Note: the PDK is modified. The flow below ran on ASAP7 with modified .lib files, in which the cells' delays, pin capacitances and power were randomly rescaled. The results are therefore not those of the original ASAP7. The other PDK files (.lef, .gds, wire RC) are unchanged.

### src/rtl/vesa_timing_gen_cfg.sv
// Runtime-programmable VESA timing generator: hsync/vsync/de/counters with frame-boundary config updates.
// Optional test pattern output pix_rgb is built when VESA_TIMING_PATTERN_EN is defined.
module vesa_timing_gen_cfg #(
    parameter int CNT_W      = 16,
    parameter int DEF_H_ACT  = 3840,
    parameter int DEF_H_FP   = 48,
    parameter int DEF_H_SYNC = 32,
    parameter int DEF_H_BP   = 208,
    parameter int DEF_V_ACT  = 2160,
    parameter int DEF_V_FP   = 3,
    parameter int DEF_V_SYNC = 5,
    parameter int DEF_V_BP   = 31,
    parameter bit DEF_HS_POL = 1'b1,
    parameter bit DEF_VS_POL = 1'b0
) (
    input  logic               clk,
    input  logic               rst,
    input  logic               en,
    input  logic               cfg_valid,
    output logic               cfg_ready,
    input  logic [4*CNT_W-1:0] cfg_h,
    input  logic [4*CNT_W-1:0] cfg_v,
    input  logic [1:0]         cfg_pol,
    output logic               cfg_err,
    output logic               hsync,
    output logic               vsync,
    output logic               de,
    output logic               frame_start,
    output logic [CNT_W-1:0]   h_count,
    output logic [CNT_W-1:0]   v_count
`ifdef VESA_TIMING_PATTERN_EN
    ,
    output logic [23:0]        pix_rgb
`endif
);

    typedef enum logic [0:0] {ST_IDLE = 1'b0, ST_RUN = 1'b1} state_t;

    localparam logic [4*CNT_W-1:0] DEF_H = {CNT_W'(DEF_H_ACT), CNT_W'(DEF_H_FP),
                                            CNT_W'(DEF_H_SYNC), CNT_W'(DEF_H_BP)};
    localparam logic [4*CNT_W-1:0] DEF_V = {CNT_W'(DEF_V_ACT), CNT_W'(DEF_V_FP),
                                            CNT_W'(DEF_V_SYNC), CNT_W'(DEF_V_BP)};
    localparam logic [1:0]         DEF_POL  = {DEF_HS_POL, DEF_VS_POL};
    localparam logic [CNT_W+1:0]   TOT_ONE  = {{(CNT_W+1){1'b0}}, 1'b1};
    localparam logic [CNT_W-1:0]   CNT_ONE  = {{(CNT_W-1){1'b0}}, 1'b1};

    function automatic logic [CNT_W-1:0] fld_act(input logic [4*CNT_W-1:0] t);
        fld_act = t[4*CNT_W-1 -: CNT_W];
    endfunction

    function automatic logic [CNT_W+1:0] fld_total(input logic [4*CNT_W-1:0] t);
        fld_total = {2'b00, t[4*CNT_W-1 -: CNT_W]} + {2'b00, t[3*CNT_W-1 -: CNT_W]}
                  + {2'b00, t[2*CNT_W-1 -: CNT_W]} + {2'b00, t[CNT_W-1:0]};
    endfunction

    // A timing set is usable only with non-zero active and sync widths and a total that fits the counters.
    function automatic logic fld_ok(input logic [4*CNT_W-1:0] t);
        logic [CNT_W+1:0] tot;
        tot    = fld_total(t);
        fld_ok = (t[4*CNT_W-1 -: CNT_W] != '0) && (t[2*CNT_W-1 -: CNT_W] != '0)
              && (tot[CNT_W+1:CNT_W] == 2'b00);
    endfunction

    function automatic logic in_sync(input logic [CNT_W-1:0] pos, input logic [4*CNT_W-1:0] t);
        logic [CNT_W+1:0] s0;
        s0      = {2'b00, t[4*CNT_W-1 -: CNT_W]} + {2'b00, t[3*CNT_W-1 -: CNT_W]};
        in_sync = ({2'b00, pos} >= s0) && ({2'b00, pos} < s0 + {2'b00, t[2*CNT_W-1 -: CNT_W]});
    endfunction

    state_t             state_q, state_d;
    logic [CNT_W-1:0]   h_count_q, h_count_d, v_count_q, v_count_d;
    logic               de_q, de_d, hsync_q, hsync_d, vsync_q, vsync_d;
    logic               frame_start_q, frame_start_d, cfg_err_q, cfg_err_d;
    logic               cfg_ready_q, cfg_ready_d, pend_valid_q, pend_valid_d;
    logic [4*CNT_W-1:0] live_h_q, live_h_d, live_v_q, live_v_d;
    logic [4*CNT_W-1:0] pend_h_q, pend_h_d, pend_v_q, pend_v_d;
    logic [1:0]         live_pol_q, live_pol_d, pend_pol_q, pend_pol_d;
    logic [4*CNT_W-1:0] use_h_s, use_v_s;
    logic [1:0]         use_pol_s;
    logic               h_last_s, v_last_s, apply_s, accept_s, cfg_ok_s;

    // Next-pixel computation; outputs are derived from the next counters so they stay aligned.
    always_comb begin
        h_last_s  = ({2'b00, h_count_q} == fld_total(live_h_q) - TOT_ONE);
        v_last_s  = ({2'b00, v_count_q} == fld_total(live_v_q) - TOT_ONE);
        apply_s   = pend_valid_q && ((state_q == ST_IDLE) || (h_last_s && v_last_s));
        use_h_s   = apply_s ? pend_h_q   : live_h_q;
        use_v_s   = apply_s ? pend_v_q   : live_v_q;
        use_pol_s = apply_s ? pend_pol_q : live_pol_q;
        accept_s  = cfg_valid && cfg_ready_q;
        cfg_ok_s  = fld_ok(cfg_h) && fld_ok(cfg_v);
        state_d   = en ? ST_RUN : ST_IDLE;

        if (en && (state_q == ST_RUN)) begin
            if (h_last_s) begin
                h_count_d = '0;
                v_count_d = v_last_s ? '0 : v_count_q + CNT_ONE;
            end else begin
                h_count_d = h_count_q + CNT_ONE;
                v_count_d = v_count_q;
            end
        end else begin
            h_count_d = '0;
            v_count_d = '0;
        end

        de_d          = en && (h_count_d < fld_act(use_h_s)) && (v_count_d < fld_act(use_v_s));
        hsync_d       = (en && in_sync(h_count_d, use_h_s)) ? use_pol_s[1] : ~use_pol_s[1];
        vsync_d       = (en && in_sync(v_count_d, use_v_s)) ? use_pol_s[0] : ~use_pol_s[0];
        frame_start_d = en && (h_count_d == '0) && (v_count_d == '0);

        cfg_err_d     = accept_s && !cfg_ok_s;
        pend_h_d      = (accept_s && cfg_ok_s) ? cfg_h   : pend_h_q;
        pend_v_d      = (accept_s && cfg_ok_s) ? cfg_v   : pend_v_q;
        pend_pol_d    = (accept_s && cfg_ok_s) ? cfg_pol : pend_pol_q;
        pend_valid_d  = (pend_valid_q && !apply_s) || (accept_s && cfg_ok_s);
        cfg_ready_d   = !pend_valid_d;
        live_h_d      = use_h_s;
        live_v_d      = use_v_s;
        live_pol_d    = use_pol_s;
    end

    // State, counters, timing registers and registered outputs.
    always_ff @(posedge clk) begin
        if (rst) begin
            state_q       <= ST_IDLE;
            h_count_q     <= '0;
            v_count_q     <= '0;
            de_q          <= 1'b0;
            hsync_q       <= ~DEF_HS_POL;
            vsync_q       <= ~DEF_VS_POL;
            frame_start_q <= 1'b0;
            cfg_err_q     <= 1'b0;
            cfg_ready_q   <= 1'b1;
            pend_valid_q  <= 1'b0;
            live_h_q      <= DEF_H;
            live_v_q      <= DEF_V;
            live_pol_q    <= DEF_POL;
            pend_h_q      <= DEF_H;
            pend_v_q      <= DEF_V;
            pend_pol_q    <= DEF_POL;
        end else begin
            state_q       <= state_d;
            h_count_q     <= h_count_d;
            v_count_q     <= v_count_d;
            de_q          <= de_d;
            hsync_q       <= hsync_d;
            vsync_q       <= vsync_d;
            frame_start_q <= frame_start_d;
            cfg_err_q     <= cfg_err_d;
            cfg_ready_q   <= cfg_ready_d;
            pend_valid_q  <= pend_valid_d;
            live_h_q      <= live_h_d;
            live_v_q      <= live_v_d;
            live_pol_q    <= live_pol_d;
            pend_h_q      <= pend_h_d;
            pend_v_q      <= pend_v_d;
            pend_pol_q    <= pend_pol_d;
        end
    end

    assign h_count     = h_count_q;
    assign v_count     = v_count_q;
    assign de          = de_q;
    assign hsync       = hsync_q;
    assign vsync       = vsync_q;
    assign frame_start = frame_start_q;
    assign cfg_err     = cfg_err_q;
    assign cfg_ready   = cfg_ready_q;

`ifdef VESA_TIMING_PATTERN_EN
    function automatic logic [23:0] bar_colour(input logic [3:0] idx);
        case (idx)
            4'd0:    bar_colour = 24'hFFFFFF;
            4'd1:    bar_colour = 24'hFFFF00;
            4'd2:    bar_colour = 24'h00FFFF;
            4'd3:    bar_colour = 24'h00FF00;
            4'd4:    bar_colour = 24'hFF00FF;
            4'd5:    bar_colour = 24'hFF0000;
            4'd6:    bar_colour = 24'h0000FF;
            default: bar_colour = 24'h000000;
        endcase
    endfunction

    logic [CNT_W+2:0] bar_w_s, bar_edge_s;
    logic [3:0]       bar_idx_s;
    logic [23:0]      pix_rgb_q, pix_rgb_d;

    // Bar index = number of bar edges already passed; index 8 and above falls through to black.
    always_comb begin
        bar_w_s    = {3'b000, fld_act(use_h_s) >> 3};
        bar_edge_s = '0;
        bar_idx_s  = 4'd0;
        for (int k = 0; k < 8; k++) begin
            bar_edge_s = bar_edge_s + bar_w_s;
            if ({3'b000, h_count_d} >= bar_edge_s) begin
                bar_idx_s = bar_idx_s + 4'd1;
            end else begin
                bar_idx_s = bar_idx_s;
            end
        end
        pix_rgb_d = de_d ? bar_colour(bar_idx_s) : 24'h000000;
    end

    // Pattern register, aligned with de.
    always_ff @(posedge clk) begin
        if (rst) begin
            pix_rgb_q <= 24'h000000;
        end else begin
            pix_rgb_q <= pix_rgb_d;
        end
    end

    assign pix_rgb = pix_rgb_q;
`endif

endmodule

### config.mk
export PLATFORM = asap7
export DESIGN_NAME = vesa_timing_gen_cfg
export DESIGN_NICKNAME = d
export VERILOG_FILES = /design/src/rtl/vesa_timing_gen_cfg.sv
export SDC_FILE = /design/constraint.sdc
export NUM_CORES = 1
export LEC_CHECK = 0
export BC_NLDM_LIB_FILES = /design/modified/asap7sc7p5t_AO_RVT_FF_nldm_211120.lib /design/modified/asap7sc7p5t_INVBUF_RVT_FF_nldm_220122.lib /design/modified/asap7sc7p5t_OA_RVT_FF_nldm_211120.lib /design/modified/asap7sc7p5t_SIMPLE_RVT_FF_nldm_211120.lib /design/modified/asap7sc7p5t_SEQ_RVT_FF_nldm_220123.lib
export BUFFER_PORTS_ARGS = -buffer_cell BUFx3_ASAP7_75t_R
export CAP_MARGIN = 20
export CORE_MARGIN = 1
export CORE_UTILIZATION = 50
export CORNER = BC
export CTS_CLUSTER_DIAMETER = 5
export DETAILED_ROUTE_END_ITERATION = 10
export HOLD_SLACK_MARGIN = 12.0
export PLACE_DENSITY = 0.7
export SETUP_SLACK_MARGIN = 15.0
export SYNTH_ARGS = -nofsm -noshare
export SYNTH_HDL_FRONTEND = slang
export SYNTH_SLANG_ARGS = --single-unit
### constraint.sdc
# times in ps, capacitances in fF
create_clock -name clk -period 2070 [get_ports clk]
set_input_delay 310.5 -clock clk [delete_from_list [all_inputs] [get_ports clk]]
set_output_delay 310.5 -clock clk [all_outputs]
set_load 0.5 [all_outputs]
### asap7_excerpts/config.mk
# Some lines of asap7/config.mk
# The design's config.mk overrides what is set with ?=.
export DONT_USE_CELLS          = *x1p*_ASAP7* *xp*_ASAP7*
export DONT_USE_CELLS          += SDF* ICG*
export MIN_ROUTING_LAYER       ?= M2
export MIN_CLK_ROUTING_LAYER   ?= M4
export MAX_ROUTING_LAYER       ?= M7
### asap7_excerpts/tech.lef
# Some lines of asap7/lef/asap7_tech_1x_201209.lef
LAYER M1
  TYPE ROUTING ;
  DIRECTION VERTICAL ;
  PITCH 0.036 ;
  WIDTH 0.018 ;
END M1
LAYER M2
  TYPE ROUTING ;
  DIRECTION HORIZONTAL ;
  WIDTH 0.018 ;
  PITCH 0.045 0.036 ;
END M2
LAYER M3
  TYPE ROUTING ;
  DIRECTION VERTICAL ;
  PITCH 0.036 ;
  WIDTH 0.018 ;
END M3
LAYER M4
  TYPE ROUTING ;
  DIRECTION HORIZONTAL ;
  PITCH 0.048 ;
  WIDTH 0.024 ;
END M4
LAYER M5
  TYPE ROUTING ;
  DIRECTION VERTICAL ;
  PITCH 0.048 ;
  WIDTH 0.024 ;
END M5
LAYER M6
  TYPE ROUTING ;
  DIRECTION HORIZONTAL ;
  PITCH 0.064 ;
  WIDTH 0.032 ;
END M6
LAYER M7
  TYPE ROUTING ;
  DIRECTION VERTICAL ;
  PITCH 0.064 ;
  WIDTH 0.032 ;
  TYPE ROUTING ;
  DIRECTION VERTICAL ;
END M7
# Some lines of asap7/lef/asap7sc7p5t_28_R_1x_220121a.lef
SITE asap7sc7p5t
  CLASS CORE ;
  SIZE 0.054 BY 0.270 ;
END asap7sc7p5t
### asap7_excerpts/setRC.tcl
# Some lines of asap7/setRC.tcl
# Resistance in kohm and capacitance in fF, per um of wire. Final timing uses extracted values instead.
set_layer_rc -layer M2 -resistance 4.62311E-02 -capacitance 1.84542E-01
set_layer_rc -layer M3 -resistance 3.63251E-02 -capacitance 1.53955E-01
set_layer_rc -layer M4 -resistance 2.03083E-02 -capacitance 1.89434E-01
set_layer_rc -layer M5 -resistance 1.93005E-02 -capacitance 1.71593E-01
set_layer_rc -layer M6 -resistance 1.18619E-02 -capacitance 1.76146E-01
set_layer_rc -layer M7 -resistance 1.25311E-02 -capacitance 1.47030E-01
set_wire_rc -signal -resistance 3.23151E-02 -capacitance 1.73323E-01
set_wire_rc -clock -resistance 5.13971E-02 -capacitance 1.44549E-01
### asap7_excerpts/modified/cells.lib
/* Modified .lib (not the original ASAP7 values) */
/* An excerpt, not the whole library; the values are the modified ones that the flow read. Cells:
   for some kinds of gate, the type with the most total area after synthesis (run 1). It also covers
   part of the worst setup path after synthesis (run 1). Some of that path's arcs have their delay
   table, with only the index points near the path's slews and loads. Of an arc's conditions, only
   those that set its delay on the path are kept. The other tables are samples, cut to their first
   index points. Units and nominal conditions, the same in each file, are given once. Everything
   else is left out. */
/* /design/modified/asap7sc7p5t_AO_RVT_FF_nldm_211120.lib (modified) */
library (asap7sc7p5t_AO_RVT_FF_nldm_211120) {
  delay_model : table_lookup;
  capacitive_load_unit (1,ff);
  leakage_power_unit : "1pW";
  time_unit : "1ps";
  voltage_unit : "1V";
  nom_voltage : 0.77;
  lu_table_template (delay_template_7x7_x1) {
    variable_1 : input_net_transition;
    variable_2 : total_output_net_capacitance;
  }
  cell (AO21x1_ASAP7_75t_R) {
    area : 0.08748;
    leakage_power () {
      value : 54.9501;
    }
    pin (Y) {
      direction : output;
      function : "(A1 * A2) + (B)";
    }
    pin (A1) {
      direction : input;
      capacitance : 0.607608;
    }
    pin (A2) {
      direction : input;
      capacitance : 0.62149;
    }
    pin (B) {
      direction : input;
      capacitance : 0.621774;
    }
  }
  cell (AO222x2_ASAP7_75t_R) {
    area : 0.17496;
    pin (Y) {
      direction : output;
      function : "(A1 * A2) + (B1 * B2) + (C1 * C2)";
      timing () {
        related_pin : "B1";
        timing_sense : positive_unate;
        timing_type : combinational;
        when : "(A1 * !A2 * B2 * C1 * !C2)";
        cell_fall (delay_template_7x7_x1) {
          index_1 ("5, 10, 20");
          index_2 ("1.44, 2.88");
          values ( \
            "34.2714, 37.8447", \
            "35.4953, 39.0947", \
            "37.9246, 41.5261" \
          );
        }
      }
    }
    pin (A1) {
      direction : input;
      capacitance : 0.599769;
    }
    pin (A2) {
      direction : input;
      capacitance : 0.566318;
    }
    pin (B1) {
      direction : input;
      capacitance : 0.59601;
    }
    pin (B2) {
      direction : input;
      capacitance : 0.550526;
    }
    pin (C1) {
      direction : input;
      capacitance : 0.639316;
    }
    pin (C2) {
      direction : input;
      capacitance : 0.597166;
    }
  }
}
/* /design/modified/asap7sc7p5t_INVBUF_RVT_FF_nldm_220122.lib (modified) */
library (asap7sc7p5t_INVBUF_RVT_FF_nldm_211120) {
  lu_table_template (delay_template_7x7_x1) {
    variable_1 : input_net_transition;
    variable_2 : total_output_net_capacitance;
  }
  cell (BUFx2_ASAP7_75t_R) {
    area : 0.0729;
    leakage_power () {
      value : 102.635;
    }
    pin (Y) {
      direction : output;
      function : "A";
      timing () {
        related_pin : "A";
        timing_sense : positive_unate;
        timing_type : combinational;
        cell_rise (delay_template_7x7_x1) {
          index_1 ("5, 10");
          index_2 ("1.44, 2.88, 5.76");
          values ( \
            "13.218, 15.6002, 19.8243", \
            "14.8063, 17.1824, 21.4091" \
          );
        }
      }
    }
    pin (A) {
      direction : input;
      capacitance : 0.519338;
    }
  }
  cell (INVx1_ASAP7_75t_R) {
    area : 0.04374;
    leakage_power () {
      value : 32.6162;
    }
    pin (Y) {
      direction : output;
      function : "!A";
      timing () {
        related_pin : "A";
        timing_sense : negative_unate;
        timing_type : combinational;
        cell_fall (delay_template_7x7_x1) {
          index_1 ("40, 80");
          index_2 ("1.44, 2.88, 5.76");
          values ( \
            "13.0167, 18.6943, 27.2499", \
            "16.525, 24.021, 35.6269" \
          );
        }
      }
    }
    pin (A) {
      direction : input;
      capacitance : 0.854645;
    }
  }
}
/* /design/modified/asap7sc7p5t_OA_RVT_FF_nldm_211120.lib (modified) */
library (asap7sc7p5t_OA_RVT_FF_nldm_211120) {
  lu_table_template (delay_template_7x7_x1) {
    variable_1 : input_net_transition;
    variable_2 : total_output_net_capacitance;
  }
  cell (OA211x2_ASAP7_75t_R) {
    area : 0.11664;
    leakage_power () {
      value : 139.535;
    }
    pin (Y) {
      direction : output;
      function : "(A1 * B * C) + (A2 * B * C)";
      timing () {
        related_pin : "B";
        timing_sense : positive_unate;
        timing_type : combinational;
        when : "(A1 * A2 * C)";
        cell_fall (delay_template_7x7_x1) {
          index_1 ("5, 10");
          index_2 ("1.44, 2.88");
          values ( \
            "23.2695, 25.8893", \
            "24.7106, 27.3274" \
          );
        }
      }
    }
    pin (A1) {
      direction : input;
      capacitance : 0.481638;
    }
    pin (A2) {
      direction : input;
      capacitance : 0.507673;
    }
    pin (B) {
      direction : input;
      capacitance : 0.388945;
    }
    pin (C) {
      direction : input;
      capacitance : 0.398062;
    }
  }
}
/* /design/modified/asap7sc7p5t_SIMPLE_RVT_FF_nldm_211120.lib (modified) */
library (asap7sc7p5t_SIMPLE_RVT_FF_nldm_250407) {
  lu_table_template (delay_template_7x7) {
    variable_1 : input_net_transition;
    variable_2 : total_output_net_capacitance;
  }
  power_lut_template (power_template_7x7) {
    variable_1 : input_transition_time;
    variable_2 : total_output_net_capacitance;
  }
  cell (AND2x2_ASAP7_75t_R) {
    area : 0.08748;
    pin (Y) {
      direction : output;
      function : "(A * B)";
      timing () {
        related_pin : "B";
        timing_sense : positive_unate;
        timing_type : combinational;
        cell_fall (delay_template_7x7) {
          index_1 ("10, 20, 40");
          index_2 ("1.44, 2.88, 5.76");
          values ( \
            "16.9729, 19.4182, 23.5863", \
            "20.4589, 22.8875, 27.0739", \
            "25.7018, 28.284, 32.5761" \
          );
        }
      }
    }
    pin (A) {
      direction : input;
      capacitance : 0.508974;
    }
    pin (B) {
      direction : input;
      capacitance : 0.51931;
    }
  }
  cell (AND3x1_ASAP7_75t_R) {
    area : 0.08748;
    cell_leakage_power : 43.2031;
    leakage_power () {
      value : 43.2031;
    }
    pin (Y) {
      direction : output;
      function : "(A * B * C)";
    }
    pin (A) {
      direction : input;
      capacitance : 0.58799;
    }
    pin (B) {
      direction : input;
      capacitance : 0.551202;
    }
    pin (C) {
      direction : input;
      capacitance : 0.580875;
    }
  }
  cell (FAx1_ASAP7_75t_R) {
    area : 0.20412;
    cell_leakage_power : 97.4381;
    leakage_power () {
      value : 97.4381;
    }
    pin (CON) {
      direction : output;
      function : "(!A * !B) + (!A * !CI) + (!B * !CI)";
    }
    pin (SN) {
      direction : output;
      function : "(A * B * !CI) + (A * !B * CI) + (!A * B * CI) + (!A * !B * !CI)";
    }
    pin (A) {
      direction : input;
      capacitance : 1.85938;
    }
    pin (B) {
      direction : input;
      capacitance : 2.0402;
    }
    pin (CI) {
      direction : input;
      capacitance : 1.50267;
    }
  }
  cell (MAJx2_ASAP7_75t_R) {
    area : 0.13122;
    pin (Y) {
      direction : output;
      function : "(A * B) + (A * C) + (B * C)";
      timing () {
        related_pin : "B";
        timing_sense : positive_unate;
        timing_type : combinational;
        when : "(A * !C)";
        cell_fall (delay_template_7x7) {
          index_1 ("5, 10");
          index_2 ("1.44, 2.88");
          values ( \
            "21.9039, 24.6045", \
            "23.2935, 25.9795" \
          );
        }
      }
    }
    pin (A) {
      direction : input;
      capacitance : 0.600681;
    }
    pin (B) {
      direction : input;
      capacitance : 1.13814;
    }
    pin (C) {
      direction : input;
      capacitance : 0.980125;
    }
  }
  cell (NAND2x1_ASAP7_75t_R) {
    area : 0.08748;
    cell_leakage_power : 71.5623;
    leakage_power () {
      value : 71.5623;
    }
    pin (Y) {
      direction : output;
      function : "(!A) + (!B)";
      timing () {
        related_pin : "A";
        timing_sense : negative_unate;
        timing_type : combinational;
        cell_fall (delay_template_7x7) {
          index_1 ("5, 10");
          index_2 ("0.72, 1.44, 2.88");
          values ( \
            "6.00943, 7.59937, 10.7101", \
            "6.91832, 8.6835, 11.836" \
          );
        }
      }
      internal_power () {
        related_pin : "B";
        rise_power (power_template_7x7) {
          index_1 ("5, 10, 20");
          index_2 ("0.72, 1.44");
          values ( \
            "0.207194, 0.22653", \
            "0.188973, 0.205749", \
            "0.182531, 0.192567" \
          );
        }
      }
    }
    pin (A) {
      direction : input;
      capacitance : 1.12214;
    }
    pin (B) {
      direction : input;
      capacitance : 1.12377;
    }
  }
  cell (NOR2x1_ASAP7_75t_R) {
    area : 0.08748;
    cell_leakage_power : 30.2761;
    leakage_power () {
      value : 30.2761;
    }
    pin (Y) {
      direction : output;
      function : "(!A * !B)";
      timing () {
        related_pin : "A";
        timing_sense : negative_unate;
        timing_type : combinational;
        cell_rise (delay_template_7x7) {
          index_1 ("5, 10, 20");
          index_2 ("0.72, 1.44");
          values ( \
            "6.72714, 8.60009", \
            "7.93548, 9.86821", \
            "9.49221, 11.7966" \
          );
        }
      }
    }
    pin (A) {
      direction : input;
      capacitance : 1.08944;
    }
    pin (B) {
      direction : input;
      capacitance : 1.10419;
    }
  }
  cell (OR2x2_ASAP7_75t_R) {
    area : 0.08748;
    cell_leakage_power : 115.343;
    leakage_power () {
      value : 115.343;
    }
    pin (Y) {
      direction : output;
      function : "(A) + (B)";
    }
    pin (A) {
      direction : input;
      capacitance : 0.539672;
    }
    pin (B) {
      direction : input;
      capacitance : 0.537719;
    }
  }
  cell (OR5x1_ASAP7_75t_R) {
    area : 0.11664;
    pin (Y) {
      direction : output;
      function : "(A) + (B) + (C) + (D) + (E)";
      timing () {
        related_pin : "B";
        timing_sense : positive_unate;
        timing_type : combinational;
        cell_fall (delay_template_7x7) {
          index_1 ("5, 10");
          index_2 ("0.72, 1.44, 2.88");
          values ( \
            "36.4571, 40.6538, 47.4445", \
            "37.7195, 41.9043, 48.7076" \
          );
        }
      }
    }
    pin (A) {
      direction : input;
      capacitance : 0.5333;
    }
    pin (B) {
      direction : input;
      capacitance : 0.491129;
    }
    pin (C) {
      direction : input;
      capacitance : 0.489246;
    }
    pin (D) {
      direction : input;
      capacitance : 0.489627;
    }
    pin (E) {
      direction : input;
      capacitance : 0.52795;
    }
  }
  cell (XNOR2x2_ASAP7_75t_R) {
    area : 0.16038;
    cell_leakage_power : 166.714;
    leakage_power () {
      value : 166.714;
    }
    pin (Y) {
      direction : output;
      function : "(A * B) + (!A * !B)";
      timing () {
        related_pin : "B";
        timing_sense : negative_unate;
        timing_type : combinational;
        when : "!A";
        cell_fall (delay_template_7x7) {
          index_1 ("20, 40, 80, 160");
          index_2 ("1.44, 2.88");
          values ( \
            "38.7386, 42.3658", \
            "42.4386, 46.0326", \
            "47.6181, 51.1848", \
            "54.3631, 57.9625" \
          );
        }
      }
      internal_power () {
        related_pin : "B";
        rise_power (power_template_7x7) {
          index_1 ("5, 10");
          index_2 ("1.44, 2.88, 5.76");
          values ( \
            "0.960945, 0.97611, 0.98898", \
            "0.951765, 0.966023, 0.97968" \
          );
        }
      }
    }
    pin (A) {
      direction : input;
      capacitance : 1.27704;
    }
    pin (B) {
      direction : input;
      capacitance : 1.19692;
    }
  }
}
/* /design/modified/asap7sc7p5t_SEQ_RVT_FF_nldm_220123.lib (modified) */
library (asap7sc7p5t_SEQ_RVT_FF_nldm_220123) {
  lu_table_template (delay_template_7x7) {
    variable_1 : input_net_transition;
    variable_2 : total_output_net_capacitance;
  }
  power_lut_template (passive_power_template_7x1) {
    variable_1 : input_transition_time;
  }
  cell (DFFHQNx1_ASAP7_75t_R) {
    area : 0.2916;
    leakage_power () {
      value : 152.205;
    }
    pin (QN) {
      direction : output;
      function : "IQN";
      timing () {
        related_pin : "CLK";
        timing_sense : non_unate;
        timing_type : rising_edge;
        cell_rise (delay_template_7x7) {
          index_1 ("5, 10");
          index_2 ("2.88, 5.76, 11.52");
          values ( \
            "54.8674, 66.6279, 87.2141", \
            "56.8531, 68.64, 89.2431" \
          );
        }
      }
    }
    pin (CLK) {
      direction : input;
      capacitance : 0.485469;
      internal_power () {
        when : "(!D * !QN)";
        fall_power (passive_power_template_7x1) {
          index_1 ("5, 10, 20");
          values ( \
            "0.927021, 0.919538, 0.912879" \
          );
        }
      }
    }
    pin (D) {
      direction : input;
      capacitance : 0.577855;
    }
    ff (IQN,IQNN) {
      clocked_on : "CLK";
      next_state : "!D";
    }
  }
}
(results with the modified .lib)
=== The excerpt's cells in the synthesized netlist (run 1) ===
{| class="wikitable"
|+ Instances and area
! cell !! count !! total area (um^2)
|-
| DFFHQNx1 || 300 || 87.480
|-
| XNOR2x2 || 200 || 32.076
|-
| NAND2x1 || 313 || 27.381
|-
| FAx1 || 128 || 26.127
|-
| OA211x2 || 171 || 19.945
|-
| MAJx2 || 126 || 16.534
|-
| AND3x1 || 160 || 13.997
|-
| INVx1 || 319 || 13.953
|-
| AO21x1 || 154 || 13.472
|-
| AND2x2 || 113 || 9.885
|-
| OR2x2 || 110 || 9.623
|-
| BUFx2 || 131 || 9.550
|-
| NOR2x1 || 77 || 6.736
|-
| OR5x1 || 18 || 2.100
|-
| AO222x2 || 7 || 1.225
|-
| other types (32) || 531 || 68.934
|-
| total || 2858 || 359.018
|}

=== Slew, load and delay along the worst setup path after synthesis (run 1) ===
Ideal clock, no wire load.

* Path kind: register -> register
* Launch clock arrival: 0.0 ps

{| class="wikitable"
|+ Arc by arc
! cell !! arc !! transitions !! slew at the input (ps) !! output load (fF) !! cell delay (ps) !! arrival at the output (ps)
|-
| DFFHQNx1 || CLK to QN || rise to rise || 0.0 || 3.44 || 55.2 || 55.2
|-
| XNOR2x2 || B to Y || rise to fall || 37.5 || 1.50 || 42.1 || 97.3
|-
| FAx1 || CI to SN || fall to rise || 12.8 || 1.50 || 39.3 || 136.6
|-
| FAx1 || CI to SN || rise to rise || 41.2 || 3.19 || 69.7 || 206.4
|-
| INVx1 || A to Y || rise to fall || 72.2 || 1.64 || 16.9 || 223.2
|-
| OR3x1 || B to Y || fall to fall || 22.2 || 1.86 || 35.2 || 258.4
|-
| FAx1 || A to CON || fall to rise || 19.6 || 2.05 || 26.3 || 284.7
|-
| XNOR2x2 || B to Y || rise to fall || 54.6 || 1.08 || 43.4 || 328.1
|-
| XNOR2x2 || B to Y || fall to rise || 11.9 || 0.52 || 29.1 || 357.2
|-
| AND2x2 || B to Y || rise to rise || 8.8 || 1.63 || 17.4 || 374.7
|-
| NAND2x1 || A to Y || rise to fall || 9.8 || 0.49 || 6.3 || 381.0
|-
| OR5x1 || B to Y || fall to fall || 7.7 || 0.49 || 35.8 || 416.8
|-
| [... 24 more ...] || - || - || - || - || - || -
|-
| MAJx2 || C to Y || fall to fall || 6.3 || 1.14 || 20.5 || 1057.4
|-
| MAJx2 || B to Y || fall to fall || 8.5 || 1.14 || 22.3 || 1079.7
|-
| MAJx2 || B to Y || fall to fall || 8.6 || 0.56 || 21.3 || 1101.0
|-
| AO221x1 || B1 to Y || fall to fall || 7.5 || 0.60 || 22.2 || 1123.1
|-
| AO222x2 || B1 to Y || fall to fall || 9.5 || 0.60 || 33.3 || 1156.4
|-
| AO222x2 || B1 to Y || fall to fall || 10.5 || 1.09 || 34.8 || 1191.2
|-
| AO221x1 || B2 to Y || fall to fall || 12.0 || 0.38 || 23.4 || 1214.6
|-
| OA211x2 || B to Y || fall to fall || 8.3 || 1.14 || 23.7 || 1238.3
|-
| MAJx2 || B to Y || fall to fall || 9.6 || 1.13 || 22.6 || 1260.9
|-
| AO31x2 || A2 to Y || fall to fall || 8.6 || 1.99 || 18.3 || 1279.1
|-
| XOR2x1 || A to Y || fall to fall || 9.5 || 0.52 || 23.4 || 1302.6
|-
| AND2x2 || B to Y || fall to fall || 16.2 || 0.58 || 17.7 || 1320.3
|}

* Data arrival time: 1320.3 ps
* Required time: 2061.3 ps
* Path slack: 741.1 ps

(results with the modified .lib)
==> run metrics, run 1 <==
DP Worst Slack=792 ps; Via density=8.13; Sequential Power Share=around 25%; die area=between 800 and 900 um2; FF-to-FF End=hsync; outcome=finished, violations left; DRC errors left=0; fin crit share=64.2%; Clk Latency, worst-skew pair=79 ps; I/O Pins=between 150 and 200; reg2reg setup slack=742 ps; Global Route Usage Sum=about an eighth; Final HPWL DP=6.54 mm; syn nets=3120; syn avg cell area=roughly 0.13 um2; worst vdd ir=roughly 1.2 mV; Buffers on Ports=171; max_slew headroom=-10.1%; RSZ-0062 raised after global routing=no; switching power=0.000510 W; crit-path max FO=94; FF+latch count, synth=300; Async SR Flop Fraction=0%; M3 WL=3.43 mm; Slew Limit Fails=44; Crit. Startpoint=live_h_q[1]; failing checks=max-slew violations; slowest CP cell=FAx1; setup bufs post-CTS=0; Final Hold Viols=0; non-filler cells, final=3222; first-pass GRT wire length=12.7 mm; # clock sinks=300; fraction of layout cells with a size suffix above 1=39.8%; most common flop cell mapped by yosys=DFFHQNx1; Final ANT Viol Nets=0; setup TNS=0 ps; hold_buf cts=0; combinational power share=a little over half; CTS max path bufs=3; Overflow after GRT=0; GPL Wtd Cong=approximately 0.6; reg2reg start=live_h_q[1]; Worst Setup EP=hsync; worst-margin pin slew=352 ps; Hold Path Class=register to register; Clock transition at path regs=approximately 11 ps; CP peak stage delay=between 70 and 80 ps; WL per Instance=2.58 um; fin nets=3206; synth unique cells=47; final setup vio count=0; Max Cap Viol=0; Starting DRT DRC Count=roughly 700; pwr dens=3600 nW/um2; most frequent cells in the layout=INVx1 (318), NAND2x1 (311), DFFHQNx1 (300), XNOR2x2 (200), BUFx3 (178); FP Rows=98; switch share=36.3%; total leakage power=about 280 nW; top cell type's share of synthesized area=24.4%; CTS resizes=0; Power Internal=roughly 0.00089 W; drt total wl=roughly 8.3 mm; die height=about 29 um; Mapped Cells=about 2900; Seq/Total Area, Yosys=24.4%; routed wl M4=1.06 mm; Antenna Cells=0; # H-tree levels=2; Required @ worst endpoint=2137 ps; detailed-route via count=26200; Cell Area, Synth=359 um2; first-pass iteration count of the detailed router=4; Area Overhead vs Synth=8.68%; crit path kind=register to register; root buf cell=BUFx8; worst-case reg-to-reg path depth=39; clock skew=around 11 ps; fin crit period=roughly 1300 ps; dpl cells=3145; CTS tree=built; commonest non-fill, non-tap cell in the layout=INVx1; WL M2=~3.6 mm; post-route setup slack=742 ps; critical path's most frequent cell=FAx1; Initial Util=around 51%; Synth area leader=DFFHQNx1; CTS Buf Count=42; FMAX=around 750 MHz; CP endpoint kind=register; crit start category=register; top post-synthesis cells by area=DFFHQNx1 (24%), XNOR2x2 (8.9%), NAND2x1 (7.6%), FAx1 (7.3%), OA211x2 (5.6%); clock share of power=21.0%; largest net degree at the start of global routing=~130; vias in the first global route=23400; Syn. warnings=1; Worst Path Arrival=1395 ps; core box area=707 um2; die width=28.8 um
==> synth_stat cells, types with 18 or more instances <==
| cell | number |
|---|---|
| NOR2x1 | 77 |
| OR4x1 | 36 |
| XOR2x2 | 76 |
| BUFx2 | 131 |
| MAJx2 | 126 |
| OAI21x1 | 43 |
| AND3x1 | 160 |
| FAx1 | 128 |
| OA211x2 | 171 |
| DFFHQNx1 | 300 |
| AND2x2 | 113 |
| NAND2x1 | 313 |
| AO21x1 | 154 |
| OR2x2 | 110 |
| XNOR2x2 | 200 |
| AO221x1 | 27 |
| OR3x1 | 72 |
| AOI21x1 | 41 |
| OA21x2 | 68 |
| OR5x1 | 18 |
| INVx1 | 319 |
==> metal layers <==
layer	vias up	global-route usage [%]	share of wire (%)
M7	-	0	0
M5	2	1.93	2.3
M1	9613	-	-
M2	14700	33.2	44
M3	1765	19.8	41
M4	157	3.70	13
M6	0	0	0
==> how the worst min path moves through the flow <==
stage                      startpoint  cells after the start  slack (ps)          end
final                       cfg_ready                      2          55      cfg_err
after global routing      pend_h_q[6]                      2          56  live_h_q[6]
after CTS                   cfg_ready                      2          55      cfg_err
after detailed placement    cfg_ready                      2          55      cfg_err
after global placement      cfg_ready                      2          56      cfg_err
after floorplan             cfg_ready                      2          52      cfg_err
==> final cells by class <==
type                    count  area (um2)
clock buffers              45        13.1
clock inverters            31        4.48
fillers                  3717         317
inverters                 319        14.0
multi-input cells        2098         247
flip-flops and latches    300        87.5
well taps                 246        7.17
repair buffers            183        16.7
==> critical path: cells and delay by family, from the launching register on <==
family                   cells  cell delay (ps)
XOR/XNOR                     4              141
AO/OA/AOI/OAI                9              218
buffers and inverters        4               71
flip-flops                   1               60
adder cells (fa/ha/maj)      9              313
AND/OR/NAND/NOR             13              443
==> registers in the layout, indices dropped and copies added (netlist names), 2 cells and up <==
name,flops
live_h_q,64
live_v_q,64
pend_h_q,64
pend_v_q,64
h_count,16
v_count,16
live_pol_q,2
pend_pol_q,2
==> power groups by stage <==
| stage | clock, W | combinational (W) | sequential [W] |
|---|---|---|---|
| final | 0.000296 | 0.000753 | 0.000356 |
| after global routing | 0.000306 | 0.000782 | 0.000357 |
| after CTS | 0.000297 | 0.000747 | 0.000356 |
| after detailed placement | 0 | 0.000745 | 0.000364 |
| after global placement | 0 | 0.000735 | 0.000364 |
| after floorplan | 0 | 0.000678 | 0.000358 |
==> cell families (layout without fill, tap and decap cells) <==
family	Yosys count	after routing	share of synthesized area, %
AND/OR/NAND/NOR	949	949	24.0
AO/OA/AOI/OAI	610	610	20.2
buffers and inverters	460	578	6.79
flip-flops	300	300	24.4
XOR/XNOR	285	285	12.8
adder cells (fa/ha/maj)	254	254	11.9
==> stage by stage <==
step	hold slack, ps	util (%)	total power (W)	cell area, um2
3_3_place_gp	56.0	52.6	0.00110	372
5_1_grt	56.0	55.2	0.00145	390
2_1_floorplan	51.8	-	0.00104	359
6_report	55.0	55.2	0.00141	390
4_1_cts	54.5	55.1	0.00140	390
3_5_place_dp	55.2	52.6	0.00111	372
No activity file was read; power rests on OpenSTA's default activity.
==> run 2, diff against run 1 <==
Settings changed: PLACE_DENSITY 0.7 to 0.72.
Clock period 2070 ps to 1107 ps, I/O delays scaled along.
(results with the modified .lib)
==> run 2 against run 1 <==
Effect of this change: the run ends with negative setup slack unresolved; utilization is 2.1 points higher; first-iteration DRC count rose by 8.5%; sequential cell count is the same; critical endpoint unchanged; non-clock buffer count rose by 183; fmax up 17%.
==> run metrics, run 2 (synthesis results as in run 1) <==
outcome=finished, violations left; failing checks=negative setup slack; Final Hold Viols=0; Clk Latency, worst-skew pair=76 ps; CTS tree=built; crit start category=register; Starting DRT DRC Count=764; core box area=around 710 um2; DRC errors left=0; worst-margin pin slew=254 ps; Crit. Startpoint=live_h_q[1]; # clock sinks=300; root buf cell=BUFx8; CP delay by family, top=simple AND/OR/NAND/NOR gates; CP Buf/Inv Count=6; Slew Limit Fails=0; FP Rows=98; fin nets=3386; M3 WL=3.55 mm; Final HPWL DP=6.74 mm; routed wl M4=1.13 mm; die area=~830 um2; CP endpoint kind=register; crit path kind=register to register; WL per Instance=2.49 um; non-filler cells, final=3397; WL M2=3.58 mm; total leakage power=304 nW; drt total wl=8.45 mm; # H-tree levels=2; die height=28.8 um; largest net degree at the start of global routing=165; most frequent cells in the layout=BUFx3 (348), INVx1 (318), NAND2x1 (311), DFFHQNx1 (300), XNOR2x2 (200); Overflow after GRT=0; placed instance area=388 um2; commonest non-fill, non-tap cell in the layout=BUFx3; fraction of layout cells with a size suffix above 1=43.2%; crit-path max FO=4; Max Cap Viol=0; FMAX=approximately 880 MHz; first-pass GRT wire length=12.9 mm; GPL Wtd Cong=0.612; Seq. cell area=87.5 um2; Area Overhead vs Synth=12.9%; fin crit period=1136 ps; pwr dens=6600 nW/um2; CTS max path bufs=3; final setup vio count=2; Antenna Cells=0; fin crit share=103%; Initial Util=50.8%; critical path's most frequent cell=FAx1; detailed-route via count=27000; final instance area=405 um2; slowest CP cell=OR5x2; Global Route Usage Sum=12.0%; clock skew=10.6 ps; Required @ worst endpoint=1170 ps; RSZ-0062 raised after global routing=yes; Core Util, Final=57.3%; die width=around 29 um; Via density=7.94; max_slew headroom=20.5%; Clock transition at path regs=11 ps; filler instances=3622; Final ANT Viol Nets=0; vias in the first global route=24100; Buffers on Ports=171; worst vdd ir=2.35 mV; Worst Path Arrival=1199 ps; I/O Pins=172; first-pass iteration count of the detailed router=6; area of the multi-input gates=247 um2; post-route setup slack=-28.7 ps; CP peak stage delay=59 ps; CTS Buf Count=39; Hold Path Class=register to register; reg2reg start=live_h_q[1]; HP Start=pend_v_q[1]; dpl cells=about 3300
-- run 2: path summary, 6_finish.rpt --
check | endpoint | slack [ps] | cells past startpoint
hold reg to reg | live_v_q[1] | 55 | 2
setup / recovery | hsync | -29 | 40
setup reg to reg | hsync | -29 | 40
hold / removal | live_v_q[1] | 55 | 2
-- run 2: repair_timing --
item / in CTS / in global routing
gates cloned: 0 / 0
hold endpoints to repair: 0 / 0
pin swaps: 5 / 0
setup buffers: 4 / 1
setup endpoints to repair: 2 / 2
hold buffers: 0 / 0
gates resized for setup: 7 / 0
-- run 2: worst reg2reg max path: cells and delay by family, from the launching register on --
family	cells	stage delay, ps
compound gates	12	281
xor+xnor	3	95
simple gates	10	357
flops	1	52
buf+inv	6	75
fa+ha+maj	9	269
-- run 2: stage by stage --
stage,hold slack (ps),setup WS [ps],TNS [ps],total power (W)
2_1_floorplan,51.8,-111,-175,0.00194
3_3_place_gp,54.7,-27.7,-34.2,0.00215
3_5_place_dp,53.9,-33.3,-48.3,0.00217
4_1_cts,55.4,-24.0,-24.0,0.00267
5_1_grt,57.1,-60.1,-103,0.00275
6_report,55.0,-28.7,-47.3,0.00267
-- run 2: report_power, final --
part | internal, W | total [W] | switching, W
clock | 0.000292 | 0.000510 | 0.000217
combinational | 0.000805 | 0.00150 | 0.000696
sequential | 0.000620 | 0.000664 | 0.0000439
total | 0.00172 | 0.00267 | 0.000957
-- run 2: layout make-up --
class	instances	share of cell area, %
Clock buffer	43	3.00
Clock inverter	25	0.921
Inverter	319	3.45
Multi-Input combinational cell	2098	61.1
Sequential cell	300	21.6
Tap cell	246	1.77
Timing Repair Buffer	366	8.21
-- run 2: layer usage --
metal | up-vias | global-route usage (%)
M5 | 2 | 1.98
M4 | 158 | 3.85
M6 | 0 | 0
M7 | - | 0
M3 | 1931 | 20.4
M1 | 9965 | -
M2 | 14900 | 32.8
==> run 3, diff against run 2 <==
Settings changed: ABC_AREA set to 1, CORE_ASPECT_RATIO set to 1.4, SETUP_SLACK_MARGIN 15.0 to 20.0.
(results with the modified .lib)
==> run 3 against run 2 <==
Effect of this change: the run now ends clean; register-to-register slack better by 85 ps; clock power down 1%; worst hold slack got worse by 17 ps; sequential share of layout area shrank 1.9 points; routed wire length increased by 9.0%; via count rose by 10%; clock skew grew 0.28 ps; largest power group unchanged.
==> run metrics, run 3 <==
outcome=finished clean; synth unique cells=45; crit-path max FO=44; Area Overhead vs Synth=7.74%; die width=26.3 um; largest net degree at the start of global routing=91; critical path's most frequent cell=OAI21x1; Via density=7.28; routed wl M4=a little over 800 um; Buffers on Ports=171; Max Cap Viol=0; Seq/Total Area, Yosys=21.2%; final setup vio count=0; vias in the first global route=26900; clock skew=between 10 and 15 ps; pwr dens=5270 nW/um2; Final Hold Viols=0; Initial Util=between 50% and 60%; reg2reg setup slack=56 ps; crit start category=register; Slew Limit Fails=0; syn nets=3954; Starting DRT DRC Count=684; die area=946 um2; first-pass iteration count of the detailed router=4; max_slew headroom=about an eighth; largest family of logic cells by synthesized area=simple AND/OR/NAND/NOR gates; most frequent cells in the layout=INVx1 (684), NOR2x1 (596), OAI21x1 (382), NAND2x1 (363), DFFHQNx1 (300); I/O Pins=approximately 170; Cell Area, Synth=413 um2; GPL Wtd Cong=about 0.64; CP endpoint kind=register; Async SR Flop Fraction=0%; fin crit share=94.9%; CP Buf/Inv Count=8; CP Depth=49; CP delay by family, top=simple AND/OR/NAND/NOR gates; fraction of layout cells with a size suffix above 1=22.1%; Synth area leader=DFFHQNx1; Syn. warnings=1; Clock transition at path regs=14 ps; crit path kind=register to register; Hold Path Depth=1; HP Start=pend_v_q[4]; fin nets=4071; Global Route Usage Sum=11.6%; first-pass GRT wire length=14.2 mm; M3 WL=4.51 mm; fraction of the mapped netlist area in simple logic gates=30.6%; most common flop cell mapped by yosys=DFFHQNx1; FF+latch count, synth=300; DRC errors left=0; CTS Buf Count=31; XOR/XNOR share of the synthesized area=4.12%; drt total wl=roughly 9.2 mm; reg2reg start=live_v_q[17]; core box area=818 um2; top post-synthesis cells by area=DFFHQNx1 (21%), NOR2x1 (13%), OAI21x1 (11%), NAND2x1 (7.7%), INVx1 (7.3%); fin crit period=about 1100 ps; Compound-Gate Fraction of Synth Area=a little over a quarter; Clk Latency, worst-skew pair=82 ps; # clock sinks=300; die height=around 36 um; CTS max path bufs=3; CP peak stage delay=66 ps; worst vdd ir=~1.9 mV; commonest non-fill, non-tap cell in the layout=INVx1; Worst Path Arrival=1113 ps; Antenna Cells=0; total leakage power=293 nW; Final HPWL DP=around 8 mm; FMAX=between 900 and 1000 MHz; top cells by count, synth=INVx1 (686), NOR2x1 (597), OAI21x1 (382); adder-cell area share of the yosys netlist=6.96%; RSZ-0062 raised after global routing=no; worst-margin pin slew=281 ps; CTS tree=built; Final ANT Viol Nets=0; setup TNS=0 ps; Required @ worst endpoint=1169 ps; detailed-route via count=a little under 30000; WL M2=about 3.7 mm; FP Rows=125; Crit. Startpoint=live_v_q[17]; worst-case reg-to-reg path depth=slightly below 50; most numerous cell in the Yosys netlist=INVx1; syn avg cell area=0.112 um2; Overflow after GRT=0; top cell type's share of synthesized area=about a fifth; Mapped Cells=3692; root buf cell=BUFx8; WL per Instance=2.25 um; # H-tree levels=1; PnR Total Power=0.00234 W; slowest CP cell=FAx1; Hold Path Class=register to register; CTS resizes=0
==> run 3: cell count changes after synthesis, sizes merged, moves of 77 or more <==
cell,delta
NOR2,+541
INV,+383
OAI21,+339
XNOR2,-163
AOI21,+121
AND3,-108
MAJ,-106
OR2,-77
==> run 3: area by class of cell <==
class	instances	area, um2
inverter	702	31.0
timing repair buffer	201	18.3
fill	4419	373
clock buffer	31	9.51
tap	250	7.29
multi-input combinational	2573	284
clock inverter	27	6.95
sequential	300	87.5
==> run 3: layer usage <==
layer | GRT usage, % | share of wire, % | vias to the layer above
M1 | - | - | 11700
M2 | 28.9 | 40 | 16400
M3 | 23.6 | 49 | 1511
M4 | 2.09 | 8.9 | 112
M5 | 1.64 | 1.8 | 0
M6 | 0 | 0 | 0
M7 | 0 | 0 | -
==> run 3: per-stage QoR <==
step	utilization [%]	cell area [um2]	setup slack (ps)	hold slack (ps)	instances
finish	54.4	445	56.2	37.8	4084
global route	54.4	445	19.3	40.2	4084
CTS	54.3	444	34.2	38.2	4075
detailed placement	52.2	428	38.5	40.7	4017
global placement	52.2	427	57.6	41.0	4016
floorplan	-	413	79.2	39.6	3692
==> run 3: cells by family (layout without fill, tap and decap cells) <==
group                    Yosys count  count (layout)
AND/OR/NAND/NOR                 1330            1330
AO/OA/AOI/OAI                    989             989
buffers and inverters            819             961
flip-flops                       300             300
adder cells (fa/ha/maj)          148             148
XOR/XNOR                         106             106
==> run 3: worst paths after layout <==
| check | to |
|---|---|
| worst max-delay path | vsync |
| worst min-delay path | live_v_q[4] |
| worst max register to register | vsync |
| worst min register to register | live_v_q[4] |
==> run 3: power by group <==
group | total, W | internal, W | leakage, nW | switching [W]
combinational | 0.00119 | 0.000460 | 230 | 0.000728
sequential | 0.000650 | 0.000612 | 47.9 | 0.0000376
clock | 0.000504 | 0.000249 | 15.3 | 0.000255
total | 0.00234 | 0.00132 | 293 | 0.00102
==> run 3: repair_timing <==
| action | in CTS | in global routing |
|---|---|---|
| setup buffers | 0 | 9 |
| hold buffers | 0 | 0 |
| setup endpoints to repair | 0 | 2 |
